This run uses the IHP SG13G2 PDK with a modified .lib file. The gates' delay, capacitance and power values were changed, so the results differ from those of the original IHP SG13G2. The other PDK files (.lef, .gds, wire RC) are unchanged.

$ cat src/rtl/ahb_write_slave.sv
// AHB-Lite byte-write slave for the err_status/payload_0/payload_1/data_size register file.
// Define AHB_WRITE_W1C_EN to make haddr==0 writable (W1C on err_status); otherwise such writes return ERROR.
module ahb_write_slave #(
  parameter logic [4:0] DATA_SIZE_MAX = 5'd16
) (
  input  logic       hclk,
  input  logic       hreset_n,
  input  logic       hsel_x,
  input  logic       hready,
  input  logic       hwrite,
  input  logic [1:0] htrans,
  input  logic [2:0] hsize,
  input  logic [1:0] haddr,
  input  logic [7:0] hwdata,
  input  logic [1:0] err_set,
  output logic       hready_out,
  output logic       hresp,
  output logic [1:0] err_status,
  output logic [7:0] payload_0,
  output logic [7:0] payload_1,
  output logic [4:0] data_size,
  output logic       wr_pulse,
  output logic [1:0] wr_addr
);

  typedef enum logic [2:0] {
    S_IDLE,
    S_DATA,
    S_DONE,
    S_ERR1,
    S_ERR2
  } state_t;

  state_t     state;
  state_t     state_nxt;
  logic [1:0] addr_q;
  logic [2:0] size_q;
  logic       accept;
  logic       legal;
  logic       commit;
  logic [1:0] w1c_clr;

  assign accept = hsel_x & hready & hwrite & htrans[1];

  // Legality is judged on the latched address phase plus the live data phase.
  always_comb begin
    legal = (size_q == 3'b000);
    case (addr_q)
      2'd3: begin
        if ((hwdata[7:5] != 3'b000) || (hwdata[4:0] > DATA_SIZE_MAX)) begin
          legal = 1'b0;
        end
      end
`ifndef AHB_WRITE_W1C_EN
      2'd0: legal = 1'b0;
`endif
      default: ;
    endcase
  end

  assign commit = (state == S_DATA) && legal;

`ifdef AHB_WRITE_W1C_EN
  assign w1c_clr = (commit && (addr_q == 2'd0)) ? hwdata[1:0] : '0;
`else
  assign w1c_clr = '0;
`endif

  always_comb begin
    state_nxt = state;
    case (state)
      S_IDLE:         if (accept) state_nxt = S_DATA;
      S_DATA:         state_nxt = legal ? S_DONE : S_ERR1;
      S_ERR1:         state_nxt = S_ERR2;
      S_DONE, S_ERR2: state_nxt = accept ? S_DATA : S_IDLE;
      default:        state_nxt = S_IDLE;
    endcase
  end

  // Outputs are registered from the next state so they line up with the state register.
  always_ff @(posedge hclk) begin
    if (!hreset_n) begin
      state      <= S_IDLE;
      hready_out <= 1'b1;
      hresp      <= 1'b0;
      wr_pulse   <= 1'b0;
      wr_addr    <= '0;
      addr_q     <= '0;
      size_q     <= '0;
    end else begin
      state      <= state_nxt;
      hready_out <= (state_nxt != S_DATA) && (state_nxt != S_ERR1);
      hresp      <= (state_nxt == S_ERR1) || (state_nxt == S_ERR2);
      wr_pulse   <= commit;
      if (commit) begin
        wr_addr <= addr_q;
      end
      if (state_nxt == S_DATA) begin
        addr_q <= haddr;
        size_q <= hsize;
      end
    end
  end

  // Hardware set is ORed in after the W1C clear so a simultaneous set wins.
  always_ff @(posedge hclk) begin
    if (!hreset_n) begin
      err_status <= '0;
      payload_0  <= '0;
      payload_1  <= '0;
      data_size  <= '0;
    end else begin
      err_status <= (err_status & ~w1c_clr) | err_set;
      if (commit) begin
        case (addr_q)
          2'd1:    payload_0 <= hwdata;
          2'd2:    payload_1 <= hwdata;
          2'd3:    data_size <= hwdata[4:0];
          default: ;
        endcase
      end
    end
  end

endmodule

$ cat config.mk
export PLATFORM = ihp-sg13g2
export DESIGN_NAME = ahb_write_slave
export DESIGN_NICKNAME = d
export VERILOG_FILES = /design/src/rtl/ahb_write_slave.sv
export SDC_FILE = /design/constraint.sdc
export NUM_CORES = 1
export LEC_CHECK = 0
export BUFFER_PORTS_ARGS = -buffer_cell sg13g2_buf_2
export CAP_MARGIN = 20
export CORE_UTILIZATION = 55
export CTS_CLUSTER_SIZE = 8
export DETAILED_ROUTE_END_ITERATION = 10
export GPL_ROUTABILITY_DRIVEN = 1
export LIB_FILES = /design/modified/sg13g2_stdcell_typ_1p20V_25C.lib
export PLACE_DENSITY = 0.85
export REMOVE_ABC_BUFFERS = 1
export SKIP_LAST_GASP = 1
export SYNTH_ARGS = -nofsm -noshare
export SYNTH_HDL_FRONTEND = slang
export SYNTH_SLANG_ARGS = --single-unit
$ cat constraint.sdc
create_clock -name hclk -period 0.9 [get_ports hclk]
set_input_delay 0.045 -clock hclk [delete_from_list [all_inputs] [get_ports hclk]]
set_output_delay 0.045 -clock hclk [all_outputs]
set_load 0.005 [all_outputs]
$ cat ihp-sg13g2_excerpts/config.mk
# Some lines of ihp-sg13g2/config.mk
# A value set with ?= is a default, which the design's own settings replace.
export DONT_USE_CELLS += \
sg13g2_lgcp_1 \
sg13g2_sighold \
sg13g2_slgcp_1 \
sg13g2_dfrbp_2
export CORE_MARGIN ?= 17.5
export PLACE_DENSITY ?= 0.65
export MIN_ROUTING_LAYER    ?= Metal2
export MAX_ROUTING_LAYER    ?= Metal5
$ cat ihp-sg13g2_excerpts/tech.lef
# Some lines of ihp-sg13g2/lef/sg13g2_tech.lef
LAYER Metal2
  TYPE ROUTING ;
  DIRECTION VERTICAL ;
  PITCH 0.48 ;
  WIDTH 0.20 ;
END Metal2
LAYER Metal3
  TYPE ROUTING ;
  DIRECTION HORIZONTAL ;
  PITCH 0.42 ;
  WIDTH 0.20 ;
END Metal3
LAYER Metal4
  TYPE ROUTING ;
  DIRECTION VERTICAL ;
  PITCH 0.48 ;
  WIDTH 0.20 ;
END Metal4
LAYER Metal5
  TYPE ROUTING ;
  DIRECTION HORIZONTAL ;
  PITCH 0.42 ;
  WIDTH 0.20 ;
END Metal5
# Some lines of ihp-sg13g2/lef/sg13g2_stdcell.lef
SITE CoreSite
  CLASS CORE ;
  SIZE 0.48 BY 3.78 ;
END CoreSite
$ cat ihp-sg13g2_excerpts/setRC.tcl
# Some lines of ihp-sg13g2/setRC.tcl
# kohm/um and pF/um, for estimates until the routed wires are extracted.
set_layer_rc -layer Metal2 -resistance 2.53519E-03 -capacitance 1.69121E-04
set_layer_rc -layer Metal3 -resistance 1.54329E-03 -capacitance 1.82832E-04
set_layer_rc -layer Metal4 -resistance 6.31424E-04 -capacitance 1.66454E-04
set_layer_rc -layer Metal5 -resistance 6.84051E-04 -capacitance 8.57431E-05
set_wire_rc -signal -resistance 2.07259E-03 -capacitance 1.73072E-04
set_wire_rc -clock -resistance 2.48603E-03 -capacitance 1.44812E-04
$ cat ihp-sg13g2_excerpts/modified/cells.lib
/* modified .lib (not the original values) */
/* Excerpt of the modified library that the flow read. Cells: for some kinds of gate, the type with
   the most instances after synthesis (run 1). Some cells of the worst setup path after synthesis
   (run 1) are included. Delay tables are given for some arcs of that path, cut to the rows and
   columns near its slews and loads. Where several tables fit an arc's edges, the slowest sets its
   delay; tables that set no delay on this path are left out. The other tables are samples, cut to
   their first index points. Other cells, attributes and tables are omitted. */
/* /design/modified/sg13g2_stdcell_typ_1p20V_25C.lib (modified) */
library (sg13g2_stdcell_typ_1p20V_25C) {
  delay_model : table_lookup;
  capacitive_load_unit (1,pf);
  leakage_power_unit : "1pW";
  time_unit : "1ns";
  voltage_unit : "1V";
  nom_voltage : 1.2;
  power_lut_template (POWER_7x7ds1) {
    variable_1 : input_transition_time;
    variable_2 : total_output_net_capacitance;
  }
  lu_table_template (TIMING_DELAY_7x7ds1) {
    variable_1 : input_net_transition;
    variable_2 : total_output_net_capacitance;
  }
  power_lut_template (passive_POWER_7x1ds1) {
    variable_1 : input_transition_time;
  }
  cell (sg13g2_a21oi_1) {
    area : 9.072;
    cell_leakage_power : 100.74;
    pin (Y) {
      direction : "output";
      function : "!((A1*A2)+B1)";
      timing () {
        related_pin : "A1";
        timing_sense : negative_unate;
        timing_type : combinational;
        cell_rise (TIMING_DELAY_7x7ds1) {
          index_1 ("0.0186, 0.0966, 0.174");
          index_2 ("0.001, 0.0234, 0.039");
          values ( \
            "0.0384664, 0.146536, 0.220364", \
            "0.0595712, 0.173153, 0.247328", \
            "0.071124, 0.195531, 0.270649" \
          );
        }
      }
      internal_power () {
        related_pin : "B1";
        rise_power (POWER_7x7ds1) {
          index_1 ("0.0186, 0.0966");
          index_2 ("0.001, 0.0234");
          values ( \
            "0.00227092, 0.00272402", \
            "0.00221073, 0.00247201" \
          );
        }
      }
    }
    pin (A1) {
      direction : "input";
      capacitance : 0.00289336;
    }
    pin (A2) {
      direction : "input";
      capacitance : 0.00292751;
    }
    pin (B1) {
      direction : "input";
      capacitance : 0.00276316;
    }
  }
  cell (sg13g2_and2_1) {
    area : 9.072;
    cell_leakage_power : 145.867;
    pin (X) {
      direction : "output";
      function : "(A*B)";
      timing () {
        related_pin : "B";
        timing_sense : positive_unate;
        timing_type : combinational;
        cell_rise (TIMING_DELAY_7x7ds1) {
          index_1 ("0.0186, 0.0966");
          index_2 ("0.001, 0.0234");
          values ( \
            "0.0382668, 0.0754418", \
            "0.0549623, 0.0925636" \
          );
        }
      }
    }
    pin (A) {
      direction : "input";
      capacitance : 0.00239001;
    }
    pin (B) {
      direction : "input";
      capacitance : 0.00238395;
    }
  }
  cell (sg13g2_buf_1) {
    area : 7.2576;
    cell_leakage_power : 164.372;
    pin (X) {
      direction : "output";
      function : "A";
    }
    pin (A) {
      direction : "input";
      capacitance : 0.00162964;
    }
  }
  cell (sg13g2_buf_4) {
    area : 14.5152;
    pin (X) {
      direction : "output";
      function : "A";
      timing () {
        related_pin : "A";
        timing_sense : positive_unate;
        timing_type : combinational;
        cell_fall (TIMING_DELAY_7x7ds1) {
          index_1 ("0.0186, 0.0966");
          index_2 ("0.001, 0.0936, 0.156");
          values ( \
            "0.0499557, 0.101317, 0.129647", \
            "0.0798761, 0.132044, 0.1605" \
          );
        }
      }
    }
    pin (A) {
      direction : "input";
      capacitance : 0.00266555;
    }
  }
  cell (sg13g2_dfrbpq_1) {
    area : 48.9888;
    cell_leakage_power : 704.512;
    pin (Q) {
      direction : "output";
      function : "IQ";
      timing () {
        related_pin : "CLK";
        timing_sense : non_unate;
        timing_type : rising_edge;
        cell_fall (TIMING_DELAY_7x7ds1) {
          index_1 ("0.0186, 0.0966");
          index_2 ("0.001, 0.0234, 0.039");
          values ( \
            "0.0863996, 0.117106, 0.136489", \
            "0.107461, 0.138238, 0.157698" \
          );
        }
      }
    }
    pin (CLK) {
      direction : "input";
      capacitance : 0.00232653;
      internal_power () {
        rise_power (passive_POWER_7x1ds1) {
          index_1 ("0.0186, 0.0966");
          values ( \
            "0.0151341, 0.0146049" \
          );
        }
      }
    }
    pin (D) {
      direction : "input";
      capacitance : 0.00119248;
    }
    pin (RESET_B) {
      direction : "input";
      capacitance : 0.00427279;
    }
    ff (IQ,IQN) {
      clear : "RESET_B'";
      clocked_on : "CLK";
      next_state : "D";
    }
  }
  cell (sg13g2_inv_1) {
    area : 5.4432;
    cell_leakage_power : 63.0032;
    pin (Y) {
      direction : "output";
      function : "!(A)";
      timing () {
        related_pin : "A";
        timing_sense : negative_unate;
        timing_type : combinational;
        cell_rise (TIMING_DELAY_7x7ds1) {
          index_1 ("0.0186, 0.0966, 0.174");
          index_2 ("0.001, 0.0234, 0.039");
          values ( \
            "0.0185082, 0.0764072, 0.115323", \
            "0.0358501, 0.114641, 0.155108", \
            "0.0445134, 0.144927, 0.190113" \
          );
        }
      }
    }
    pin (A) {
      direction : "input";
      capacitance : 0.00237998;
    }
  }
  cell (sg13g2_mux2_1) {
    area : 18.144;
    cell_leakage_power : 285.753;
    pin (X) {
      direction : "output";
      function : "(!S*A0)+(S*A1)";
      timing () {
        related_pin : "S";
        timing_sense : negative_unate;
        timing_type : combinational;
        when : "(A0 * !A1)";
        cell_rise (TIMING_DELAY_7x7ds1) {
          index_1 ("0.0186, 0.0966, 0.174");
          index_2 ("0.001, 0.0234, 0.039");
          values ( \
            "0.107473, 0.171868, 0.212493", \
            "0.138443, 0.202934, 0.243573", \
            "0.157703, 0.22217, 0.262735" \
          );
        }
      }
      internal_power () {
        related_pin : "S";
        rise_power (POWER_7x7ds1) {
          index_1 ("0.0186, 0.0966, 0.174");
          index_2 ("0.001, 0.0234, 0.039");
          values ( \
            "0.0109829, 0.0114434, 0.0114767", \
            "0.0108724, 0.0113095, 0.0113802", \
            "0.0108346, 0.0111861, 0.0112607" \
          );
        }
      }
    }
    pin (A0) {
      direction : "input";
      capacitance : 0.00286397;
    }
    pin (A1) {
      direction : "input";
      capacitance : 0.00297115;
    }
    pin (S) {
      direction : "input";
      capacitance : 0.00520182;
    }
  }
  cell (sg13g2_nand2_1) {
    area : 7.2576;
    cell_leakage_power : 127.556;
    pin (Y) {
      direction : "output";
      function : "!(A*B)";
    }
    pin (A) {
      direction : "input";
      capacitance : 0.00219331;
    }
    pin (B) {
      direction : "input";
      capacitance : 0.00226337;
    }
  }
  cell (sg13g2_nand4_1) {
    area : 10.8864;
    pin (Y) {
      direction : "output";
      function : "!(A*B*C*D)";
      timing () {
        related_pin : "C";
        timing_sense : negative_unate;
        timing_type : combinational;
        cell_fall (TIMING_DELAY_7x7ds1) {
          index_1 ("0.0186, 0.0966");
          index_2 ("0.001, 0.0234");
          values ( \
            "0.0657275, 0.213405", \
            "0.0870172, 0.238295" \
          );
        }
      }
    }
    pin (A) {
      direction : "input";
      capacitance : 0.00218198;
    }
    pin (B) {
      direction : "input";
      capacitance : 0.00228786;
    }
    pin (C) {
      direction : "input";
      capacitance : 0.00230209;
    }
    pin (D) {
      direction : "input";
      capacitance : 0.0022795;
    }
  }
  cell (sg13g2_nor2_1) {
    area : 7.2576;
    cell_leakage_power : 67.168;
    pin (Y) {
      direction : "output";
      function : "!(A+B)";
    }
    pin (A) {
      direction : "input";
      capacitance : 0.00276702;
    }
    pin (B) {
      direction : "input";
      capacitance : 0.00265634;
    }
  }
  cell (sg13g2_nor4_2) {
    area : 21.7728;
    pin (Y) {
      direction : "output";
      function : "!(A+B+C+D)";
      timing () {
        related_pin : "A";
        timing_sense : negative_unate;
        timing_type : combinational;
        cell_rise (TIMING_DELAY_7x7ds1) {
          index_1 ("0.0186, 0.0966, 0.174");
          index_2 ("0.001, 0.0468, 0.078");
          values ( \
            "0.0700585, 0.243252, 0.359411", \
            "0.0860958, 0.259636, 0.376212", \
            "0.0965878, 0.271942, 0.388651" \
          );
        }
      }
    }
    pin (A) {
      direction : "input";
      capacitance : 0.00524058;
    }
    pin (B) {
      direction : "input";
      capacitance : 0.00520262;
    }
    pin (C) {
      direction : "input";
      capacitance : 0.00516157;
    }
    pin (D) {
      direction : "input";
      capacitance : 0.00503591;
    }
  }
  cell (sg13g2_o21ai_1) {
    area : 9.072;
    cell_leakage_power : 129.173;
    pin (Y) {
      direction : "output";
      function : "!((A1+A2)*B1)";
      timing () {
        related_pin : "A1";
        timing_sense : negative_unate;
        timing_type : combinational;
        cell_rise (TIMING_DELAY_7x7ds1) {
          index_1 ("0.0186, 0.0966");
          index_2 ("0.001, 0.0234, 0.039");
          values ( \
            "0.0487943, 0.163248, 0.241618", \
            "0.0696043, 0.186903, 0.265481" \
          );
        }
      }
    }
    pin (A1) {
      direction : "input";
      capacitance : 0.00232637;
    }
    pin (A2) {
      direction : "input";
      capacitance : 0.00230501;
    }
    pin (B1) {
      direction : "input";
      capacitance : 0.00221464;
    }
  }
  cell (sg13g2_or3_2) {
    area : 14.5152;
    cell_leakage_power : 218.093;
    pin (X) {
      direction : "output";
      function : "(A+B+C)";
      timing () {
        related_pin : "A";
        timing_sense : positive_unate;
        timing_type : combinational;
        cell_rise (TIMING_DELAY_7x7ds1) {
          index_1 ("0.0186, 0.0966, 0.174");
          index_2 ("0.001, 0.0468");
          values ( \
            "0.0625537, 0.124426", \
            "0.0993258, 0.161792", \
            "0.125672, 0.189841" \
          );
        }
      }
    }
    pin (A) {
      direction : "input";
      capacitance : 0.00212027;
    }
    pin (B) {
      direction : "input";
      capacitance : 0.00206766;
    }
    pin (C) {
      direction : "input";
      capacitance : 0.0019653;
    }
  }
  cell (sg13g2_tiehi) {
    area : 7.2576;
    cell_leakage_power : 62.7114;
    pin (L_HI) {
      direction : "output";
      function : "1";
    }
  }
}
(results with the modified .lib)
# Use of the excerpt's cells after synthesis (run 1)
[synth_cell_usage]
columns = ["cell", "n", "area_um2"]
rows = [
  ["dfrbpq_1", 36, 1763.6],
  ["a21oi_1", 17, 154.2],
  ["and2_1", 15, 136.1],
  ["mux2_1", 13, 235.9],
  ["nand2_1", 10, 72.6],
  ["nand4_1", 8, 87.1],
  ["o21ai_1", 8, 72.6],
  ["inv_1", 6, 32.7],
  ["buf_1", 4, 29.0],
  ["nor2_1", 4, 29.0],
  ["buf_4", 3, 43.5],
  ["nor4_2", 1, 21.8],
  ["or3_2", 1, 14.5],
  ["tiehi", 1, 7.3],
  ["types not in the excerpt (14)", 26, 274.0],
  ["all cells", 153, 2973.8],
]

# Worst setup path after synthesis (run 1), arc by arc
# Ideal clock, no wire load.
[synth_path_start]
path_kind = "flip-flop to flip-flop"
launch_clock_arrival_ns = 0.0000
[synth_path_arcs]
columns = ["cell", "pins", "edges", "in_slew_ns", "fanout", "load_cap_pF", "cell_delay_ns"]
rows = [
  ["dfrbpq_1", "CLK->Q", "rise->fall", 0.0000, 3, 0.0110, 0.0951],
  ["nor4_2", "A->Y", "fall->rise", 0.0242, 4, 0.0096, 0.1036],
  ["nand4_1", "C->Y", "rise->fall", 0.0894, 1, 0.0026, 0.0955],
  ["buf_4", "A->X", "fall->fall", 0.0618, 8, 0.0412, 0.0890],
  ["mux2_1", "S->X", "fall->rise", 0.0374, 1, 0.0024, 0.1190],
  ["and2_1", "B->X", "rise->rise", 0.0279, 1, 0.0012, 0.0406],
]
[synth_path_end]
t_arrival_ns = 0.5429
t_required_ns = 0.8368
slack_ns = 0.2939

(results with the modified .lib)
==> results of run 1 <==
## where the power goes
group          internal (W)  switching, W
clock              0.000609      0.000312
sequential          0.00299    0.00000549
combinational     0.0000741     0.0000609
total               0.00367      0.000379
## registers in the layout, indices dropped and copies added (netlist names), 2 cells and up
register and flops:
addr_q 2, data_size 5, err_status 2, payload_0 8
payload_1 8, size_q 3, state 3, wr_addr 2
## layer usage
metal | global-route usage [%] | up-vias | part of all wire (%) | routed length, um
Metal4 | 0 | 0 | 2.2 | 115
Metal2 | 17.4 | 544 | 56 | 2910
Metal3 | 9.40 | 25 | 41 | 2140
Metal5 | 0 | - | 0 | 0
Metal1 | - | 708 | - | -
## cell usage after synthesis, drive strengths merged
| library cell | n | share of area, % |
|---|---|---|
| and3 | 1 | 0.43 |
| nor2 | 4 | 0.98 |
| nor2b | 2 | 0.61 |
| nand2b | 9 | 2.7 |
| or2 | 1 | 0.31 |
| nand2 | 10 | 2.4 |
| and4 | 1 | 0.49 |
| a21o | 3 | 1.3 |
| nor4 | 2 | 1.1 |
| a21oi | 18 | 5.7 |
| a221oi | 1 | 0.49 |
| or4 | 1 | 0.49 |
| buf | 9 | 3.1 |
| and2 | 15 | 4.6 |
| o21ai | 8 | 2.4 |
| tiehi | 1 | 0.24 |
| dfrbpq | 36 | 59 |
| mux2 | 13 | 7.9 |
| nand4 | 8 | 2.9 |
| nor3 | 2 | 0.61 |
| or3 | 1 | 0.49 |
| inv | 7 | 1.3 |
## final timing paths
kind	start	end	slack, ps	cells past startpoint
max	size_q[2]	payload_1[5]	130	5
min	err_set[1]	err_status[1]	10	3
max reg2reg	size_q[2]	payload_1[5]	130	5
min reg2reg	data_size[0]	data_size[0]	180	2
## through the flow
stage	cell area, um^2	instances
final	3790	248
after global routing	3790	248
after CTS	3780	247
after detailed placement	3620	234
after global placement	3620	234
after floorplan	3140	179
## kinds of logic after synthesis
kind of cell / after synthesis
buf+inv: 16
other cells: 1
simple gates: 57
compound gates: 30
mux: 13
flops: 36
## worst max-delay path, delay by kind of cell, from the launching register on
kind / cells / cell delay (ps)
buf+inv: 1 / 160
mux: 1 / 170
flops: 1 / 110
simple gates: 3 / 290
## cell type report
type	instances	area [um^2]
Clock buffer	9	131
Clock inverter	4	21.8
Fill cell	251	1450
Inverter	7	39.9
Multi-Input combinational cell	100	1070
Sequential cell	36	1760
Tie cell	36	261
Timing Repair Buffer	56	503
## repair_timing
action / CTS / global route
gates resized for setup: 0 / 0
setup buffers: 0 / 0
hold endpoints to repair: 0 / 1
hold buffers: 0 / 1
==> impl_metrics.toml, run 1 <==
[place]
place_worst_setup_slack_ps = 142
io_buffers = 48
routabilityCongestion = 0.521
hpwl_um = 4090

[clock_network]
cts_buffers = 9
clock_latency_ps = 160
cts-root-buf = "buf_4"
cts_tree = "done"
clk_pin_slew_worst_paths_ps = 30
cts_htree_levels = 3
clock-sinks = 36
clockBufferDepth = 2

[timing]
fin_worst_skew_ps = 3.13
tightest_slew_ps = 200
max_freq_ghz = 1.29
rsz0062_at_grt = "no"
post-route-period-util_pct = 86.0
fin_ws_ps = 126
hold_viol_final = 0
setup_viol = 0
drv_fanout = 0
whs_ps = 14.3
timing.max_slew.rel_slack_pct = 92.0
fin_setup_tns_ps = 0
drv_slew = 0
finalCriticalPeriod_ps = 774

[synthesis]
muxShareOfSynthArea_pct = 7.93
yosys.area_share.xor_xnor_pct = 0
synth_compound_area_share_pct = 9.95
synth_comb_area_leader = "simple AND/OR/NAND/NOR gates"
ys_ff_latch = 36
synth-warning-count = 1
synth_simple_gate_area_share_pct = 18.2
ys_types = 28
syn_area_um2 = 2970
postSynthCellCount = 153
ys_seq_area_share_pct = 59.3
syn_area_per_cell_um2 = 19.4

[critical_path]
worstPathCellList = "nor4_2, nand4_1, buf_1, mux2_1, and2_1"
cp.arrival_ps = 870
critPathMaxFanout = 8
slowest_stage = "mux2_1"
slowest_delay_ps = 170
crit_path_end_kind = "flop"
cp.required_ps = 1000
crit_type = "reg2reg"
cp-start-kind = "flop"

[floorplan]
die_h_um = 109
dieArea_um2 = 11800
core_um2 = 5240
io_pins = 50
dieWidth_um = 109
rows = 19
initial_core_util_pct = 56.8
taps = 0

[power]
p_per_area_nw_per_um2 = 1070
ir_drop_v = 0.00685
finalPower_w = 0.00405
p_leak_nw = 129

[min_path]
hold_class = "in2reg"

[global_route]
antenna_found_initial = 0
grt_pass1_vias = 1365
grt_pass1_wl_um = 8220
grt_max_degree = 9
grt_usage_pct = 6.42
overflow = 0

[detailed_routing]
drt_iter0_drc = 33
drt-wirelength-per-cell_um = 20.8
ant_nets = 0
via_per_inst = 5.15
drcViolationCount = 0
routed_wl_um = 5160
first_pass_iters = 4
vias = 1277

[run]
drv_cap = 0

[outcome]
outcome = "complete, no violations"

[cells_and_area]
mostFrequentLayoutCells = "48 x buf_2, 36 x dfrbpq_1, 36 x tiehi, 17 x a21oi_1, 15 x and2_1"
area_growth_pct = 27.5
n_antenna_cell = 0
final_common_cell = "buf_2"
final_nets = 268
fin_util_pct = 72.4
drive_above_1_share_pct = 25.0
No activity file was read; power rests on OpenSTA's default activity.
==> run 2, diff against run 1 <==
--- a/config.mk
+++ b/config.mk
@@ -7,12 +7,11 @@
 export LEC_CHECK = 0
 export BUFFER_PORTS_ARGS = -buffer_cell sg13g2_buf_2
 export CAP_MARGIN = 20
-export CORE_UTILIZATION = 55
+export CORE_UTILIZATION = 52
 export CTS_CLUSTER_SIZE = 8
 export DETAILED_ROUTE_END_ITERATION = 10
-export GPL_ROUTABILITY_DRIVEN = 1
 export LIB_FILES = /design/modified/sg13g2_stdcell_typ_1p20V_25C.lib
-export PLACE_DENSITY = 0.85
+export PLACE_DENSITY = 0.81
 export REMOVE_ABC_BUFFERS = 1
 export SKIP_LAST_GASP = 1
 export SYNTH_ARGS = -nofsm -noshare
==> constraint.sdc (replaced) <==
create_clock -name hclk -period 0.84 [get_ports hclk]
set_input_delay 0.042 -clock hclk [delete_from_list [all_inputs] [get_ports hclk]]
set_output_delay 0.042 -clock hclk [all_outputs]
set_load 0.005 [all_outputs]
(results with the modified .lib)
==> run 2 against run 1 <==
Net effect:
- register-to-register slack got worse by 70 ps
- routed wire length decreased by 0.99%
- global-route usage fell by 0.45 points
- flip-flop and latch count unchanged
- power increased by 6.8%
- clock power grew 5.5%
- setup slack got worse by 65 ps
- sequential share of layout area shrank 0.089 points
- cell count grew 0.40%
- critical path type unchanged
- largest cell class unchanged
- largest power group unchanged
==> impl_metrics.toml, run 2 (synthesis results as in run 1) <==
[outcome]
outcome = "complete, no violations"

[clock_network]
cts_resized = 0
clock_latency_ps = 160
clock-sinks = 36
cts-root-buf = "buf_4"
clockBufferDepth = 2
cts_htree_levels = 3
clk_pin_slew_worst_paths_ps = 30
cts_buffers = 9
cts_tree = "done"
hold_buffers = 0
cts_setup_buffers = 0

[critical_path]
crit_buf_inv = 1
crit_path_end_kind = "flop"
cp-start-kind = "flop"
critPathMaxFanout = 8
worstPathCellList = "nor4_2, nand4_1, buf_1, mux2_1, and2_1"
critical-path-top-delay-family = "simple AND/OR/NAND/NOR gates"
cp.arrival_ps = 870
slowest_delay_ps = 160
slowest_stage = "buf_1"
crit_type = "reg2reg"
cp.required_ps = 940

[floorplan]
die_h_um = 111
initial_core_util_pct = 54.9
dieWidth_um = 111
rows = 19
core_um2 = 5410
io_pins = 50
taps = 0
dieArea_um2 = 12200

[detailed_routing]
ant_nets = 0
drt_iter0_drc = 54
wl_metal4_um = 33
via_per_inst = 5.00
vias = 1244
routed_wl_um = 5110
wl_metal3_um = 2240
drt-metal2-wl_um = 2840
drcViolationCount = 0
first_pass_iters = 4
drt-wirelength-per-cell_um = 20.5

[global_route]
grt_usage_pct = 5.97
grt_max_degree = 9
antenna_found_initial = 0
grt_pass1_vias = 1251
grt_pass1_wl_um = 7750
overflow = 0

[cells_and_area]
drive_above_1_share_pct = 24.9
final_nets = 269
fin_area_um2 = 3800
area_growth_pct = 27.8
instances_no_fill = 249
mostFrequentLayoutCells = "48 x buf_2, 36 x dfrbpq_1, 36 x tiehi, 17 x a21oi_1, 15 x and2_1"
final_common_cell = "buf_2"
n_antenna_cell = 0
fill_cells = 264
reg.largest.list = "payload_0 x8, payload_1 x8, data_size x5"

[timing]
max_freq_ghz = 1.28
hold_viol_final = 0
drv_fanout = 0
fin_setup_tns_ps = 0
timing.max_slew.rel_slack_pct = 92.7
drv_slew = 0
tightest_slew_ps = 184
post-route-period-util_pct = 92.7
fin_ws_ps = 61.3
fin_worst_skew_ps = 3.51
rsz0062_at_grt = "no"
finalCriticalPeriod_ps = 779
setup_viol = 0
whs_ps = 15.3

[place]
place_worst_setup_slack_ps = 73.1
io_buffers = 48
post_dp_cell_area_um2 = 3630
dpl.cell_count = 235
routabilityCongestion = 0.504
hpwl_um = 4090

[power]
ir_drop_v = 0.00929
seq_power_share_pct = 74.1
p_leak_nw = 140
power_switching_w = 0.000393
p_per_area_nw_per_um2 = 1140
internal_power_w = 0.00393
combPwrFrac_pct = 3.4
p_clk_share_pct = 22.5
p_sw_share_pct = 9.08

[min_path]
hold_class = "in2reg"

[run]
drv_cap = 0
run 2: cell count changes in the layout (fill, tap and decap cells not counted), sizes merged:
cell / before / now
buf: 64 / 65
run 2: worst paths after layout:
kind | cells past startpoint | slack, ps | endpoint | start
max | 5 | 60 | payload_1[2] | size_q[2]
min | 3 | 20 | err_status[0] | err_set[0]
max reg2reg | 5 | 60 | payload_1[2] | size_q[2]
min reg2reg | 2 | 180 | data_size[4] | data_size[4]
run 2: final cells by class:
class                   count  area [um^2]  share of cell area (%)
repair buffers             57          510                    13.4
inverters                   7         39.9                    1.05
clock buffers               9          131                    3.44
flip-flops and latches     36         1760                    46.4
multi-input cells         100         1070                    28.2
tie cells                  36          261                    6.88
clock inverters             4         21.8                   0.573
run 2: through the flow:
step                      utilization (%)  power [W]
after floorplan                         -    0.00329
after global placement               67.1    0.00337
after detailed placement             67.1    0.00337
after CTS                            69.9    0.00435
after global routing                 70.2    0.00446
final                                70.2    0.00433
run 2: worst reg2reg max path, stage by stage, from the launching register on:
cell      delay, ps
dfrbpq_1        110
nor4_2          130
nand4_1         120
buf_1           160
mux2_1          160
and2_1           40
run 2: metal layers:
layer | vias to the layer above | part of all wire (%) | global-route usage, %
Metal4 | 0 | 0.65 | 0
Metal2 | 526 | 56 | 15.4
Metal3 | 9 | 44 | 9.27
Metal5 | - | 0 | 0
Metal1 | 709 | - | -
run 2: power by group through the flow:
stage / combinational [W] / sequential (W) / clock [W]
global route: 0.000163 / 0.00320 / 0.00109
finish: 0.000147 / 0.00321 / 0.000972
CTS: 0.000141 / 0.00321 / 0.00100
floorplan: 0.0000539 / 0.00323 / 0
global placement: 0.000139 / 0.00323 / 0
detailed placement: 0.000140 / 0.00323 / 0
==> run 3, diff against run 2 <==
--- a/config.mk
+++ b/config.mk
@@ -5,9 +5,10 @@
 export SDC_FILE = /design/constraint.sdc
 export NUM_CORES = 1
 export LEC_CHECK = 0
+export ABC_AREA = 1
 export BUFFER_PORTS_ARGS = -buffer_cell sg13g2_buf_2
 export CAP_MARGIN = 20
-export CORE_UTILIZATION = 52
+export CORE_UTILIZATION = 53
 export CTS_CLUSTER_SIZE = 8
 export DETAILED_ROUTE_END_ITERATION = 10
 export LIB_FILES = /design/modified/sg13g2_stdcell_typ_1p20V_25C.lib
(results with the modified .lib)
==> run 3 against run 2 <==
Net effect:
- first-iteration DRC count rose by 63%
- register-to-register slack improved by 60 ps
- synthesized cell count rose by 20%
- utilization rose by 3.6 points
- cell area rose by 6.5%
- critical path depth rose by 4
- routed wire length rose by 8.5%
- cell count rose by 16%
- power rose by 1.7%
- clock skew rose by 2.3 ps
- critical endpoint is now payload_0[6]
==> impl_metrics.toml, run 3 <==
[detailed_routing]
ant_nets = 0
vias = 1361
drcViolationCount = 0
wl_metal4_um = 45
drt_iter0_drc = 88
drt-metal2-wl_um = 3260
drt-wirelength-per-cell_um = 19.1
via_per_inst = 4.69
wl_metal3_um = 2230
first_pass_iters = 4
routed_wl_um = 5540

[clock_network]
cts-root-buf = "buf_4"
clk_pin_slew_worst_paths_ps = 30
hold_buffers = 3
cts_resized = 0
cts_htree_levels = 3
cts_setup_buffers = 0
cts_tree = "done"
clockBufferDepth = 2
clock_latency_ps = 160
cts_buffers = 9
clock-sinks = 36

[place]
routabilityCongestion = 0.491
hpwl_um = 4420
io_buffers = 48
post_dp_cell_area_um2 = 3800

[timing]
finalCriticalPeriod_ps = 777
timing.max_slew.rel_slack_pct = 91.4
fin_setup_tns_ps = 0
tightest_slew_ps = 215
drv_fanout = 0
hold_viol_final = 0
fin_worst_skew_ps = 5.77
whs_ps = 5.64
setup_viol = 0
post-route-period-util_pct = 92.5
drv_slew = 0
rsz0062_at_grt = "no"
max_freq_ghz = 1.29

[global_route]
overflow = 0
grt_pass1_wl_um = 8830
grt_pass1_vias = 1458
grt_max_degree = 9
grt_usage_pct = 6.69
antenna_found_initial = 0

[synthesis]
synth-main-ff-cell = "dfrbpq_1"
yosys.area_share.xor_xnor_pct = 0
synth_top_area_cell = "dfrbpq_1"
ys_ff_latch = 36
syn_area_um2 = 3120
synth_comb_area_leader = "simple AND/OR/NAND/NOR gates"
ys_types = 24
ys_seq_area_share_pct = 56.6
postSynthCellCount = 184
synth_simple_gate_area_share_pct = 30.7
synth-warning-count = 1
synthTopCellsByCount = "36 x dfrbpq_1, 30 x nor2_1, 26 x inv_1, 23 x nor2b_1, 18 x nor3_1"
muxShareOfSynthArea_pct = 0
synth.most_common_cell = "dfrbpq_1"
synth_area_leaders = "dfrbpq_1 57%, nor2_1 7.0%, nor2b_1 6.7%"
syn_area_per_cell_um2 = 16.9
synth_top_cell_area_share_pct = 56.6
synth_compound_area_share_pct = 3.78

[cells_and_area]
fin_area_um2 = 4050
final_nets = 310
fin_util_pct = 73.8
n_antenna_cell = 0
multi_input_area_um2 = 1070
mostFrequentLayoutCells = "48 x buf_2, 36 x dfrbpq_1, 36 x tiehi, 30 x nor2_1, 30 x inv_1"
fill_cells = 283
drive_above_1_share_pct = 28.6
reg.largest.list = "payload_0 x8, payload_1 x8, data_size x5"
final_common_cell = "buf_2"
seqCellArea_um2 = 1760
area_growth_pct = 29.8

[critical_path]
cp.arrival_ps = 870
crit_path_end_kind = "flop"
critPathMaxFanout = 7
crit_type = "in2reg"
cp-start-kind = "input pin"
cp.required_ps = 930

[power]
ir_drop_v = 0.00863
p_per_area_nw_per_um2 = 1090
p_leak_nw = 124

[floorplan]
dieWidth_um = 112
io_pins = 50
dieArea_um2 = 12500
die_h_um = 112
core_um2 = 5480
rows = 19
taps = 0
initial_core_util_pct = 56.9

[min_path]
hold_class = "in2reg"

[outcome]
outcome = "complete, no violations"

[run]
drv_cap = 0
run 3: changes by cell type in the layout (fill, tap and decap cells not counted), moves of 9 or more:
cell      change
nor2b_1      +21
nor3_1       +16
and2_1       -13
mux2_1       -13
inv_1        +20
a21oi_1      -11
nor3_2        +9
nor2_1       +26
nand2b_1      -9
run 3: worst paths after layout:
| kind | depth (start not counted) | to | startpoint | slack (ps) |
|---|---|---|---|---|
| worst max-delay path | 9 | payload_0[6] | hwdata[4] | 60 |
| worst min-delay path | 3 | payload_1[5] | hwdata[5] | 6 |
| worst max register to register | 6 | payload_0[6] | size_q[2] | 120 |
| worst min register to register | 2 | err_status[1] | err_status[1] | 170 |
run 3: logic make-up after synthesis:
group                  Yosys count
AOI/OAI and AO/OA               13
DFF                             36
other                            1
buffers and inverters           36
and+or+nand+nor                 98
run 3: final cells by class:
class,count,area share [%]
clock buffer,9,3.23
clock inverter,4,0.538
inverter,32,5.02
multi-input combinational,111,26.5
sequential,36,43.6
tie,36,6.46
timing repair buffer,62,14.6
run 3: stage by stage:
| stage | std cells | setup slack (ps) | power [W] |
|---|---|---|---|
| 2_1_floorplan | 215 | 274 | 0.00332 |
| 3_3_place_gp | 271 | 130 | 0.00341 |
| 3_5_place_dp | 271 | 123 | 0.00341 |
| 4_1_cts | 287 | 119 | 0.00441 |
| 5_1_grt | 290 | 17.2 | 0.00452 |
| 6_report | 290 | 63.4 | 0.00440 |
run 3: critical path, cell delays in order:
cell           delay (ps)
dlygate4sd3_1         290
buf_2                  70
nor2b_1                50
nor2b_2                30
nor2b_2                30
nor4_2                160
buf_1                 120
nor2b_1                30
nor3_2                 50
run 3: power by group:
| part | total [W] | switching, W | internal (W) |
|---|---|---|---|
| sequential | 0.00322 | 0.00000839 | 0.00321 |
| combinational | 0.000188 | 0.0000790 | 0.000109 |
| clock | 0.000989 | 0.000337 | 0.000652 |
run 3: metal layers:
| layer | global-route usage [%] | share of wire [%] | vias up |
|---|---|---|---|
| Metal5 | 0 | 0.11 | - |
| Metal4 | 0 | 0.81 | 2 |
| Metal3 | 10.1 | 40 | 20 |
| Metal2 | 17.6 | 59 | 562 |
| Metal1 | - | - | 777 |
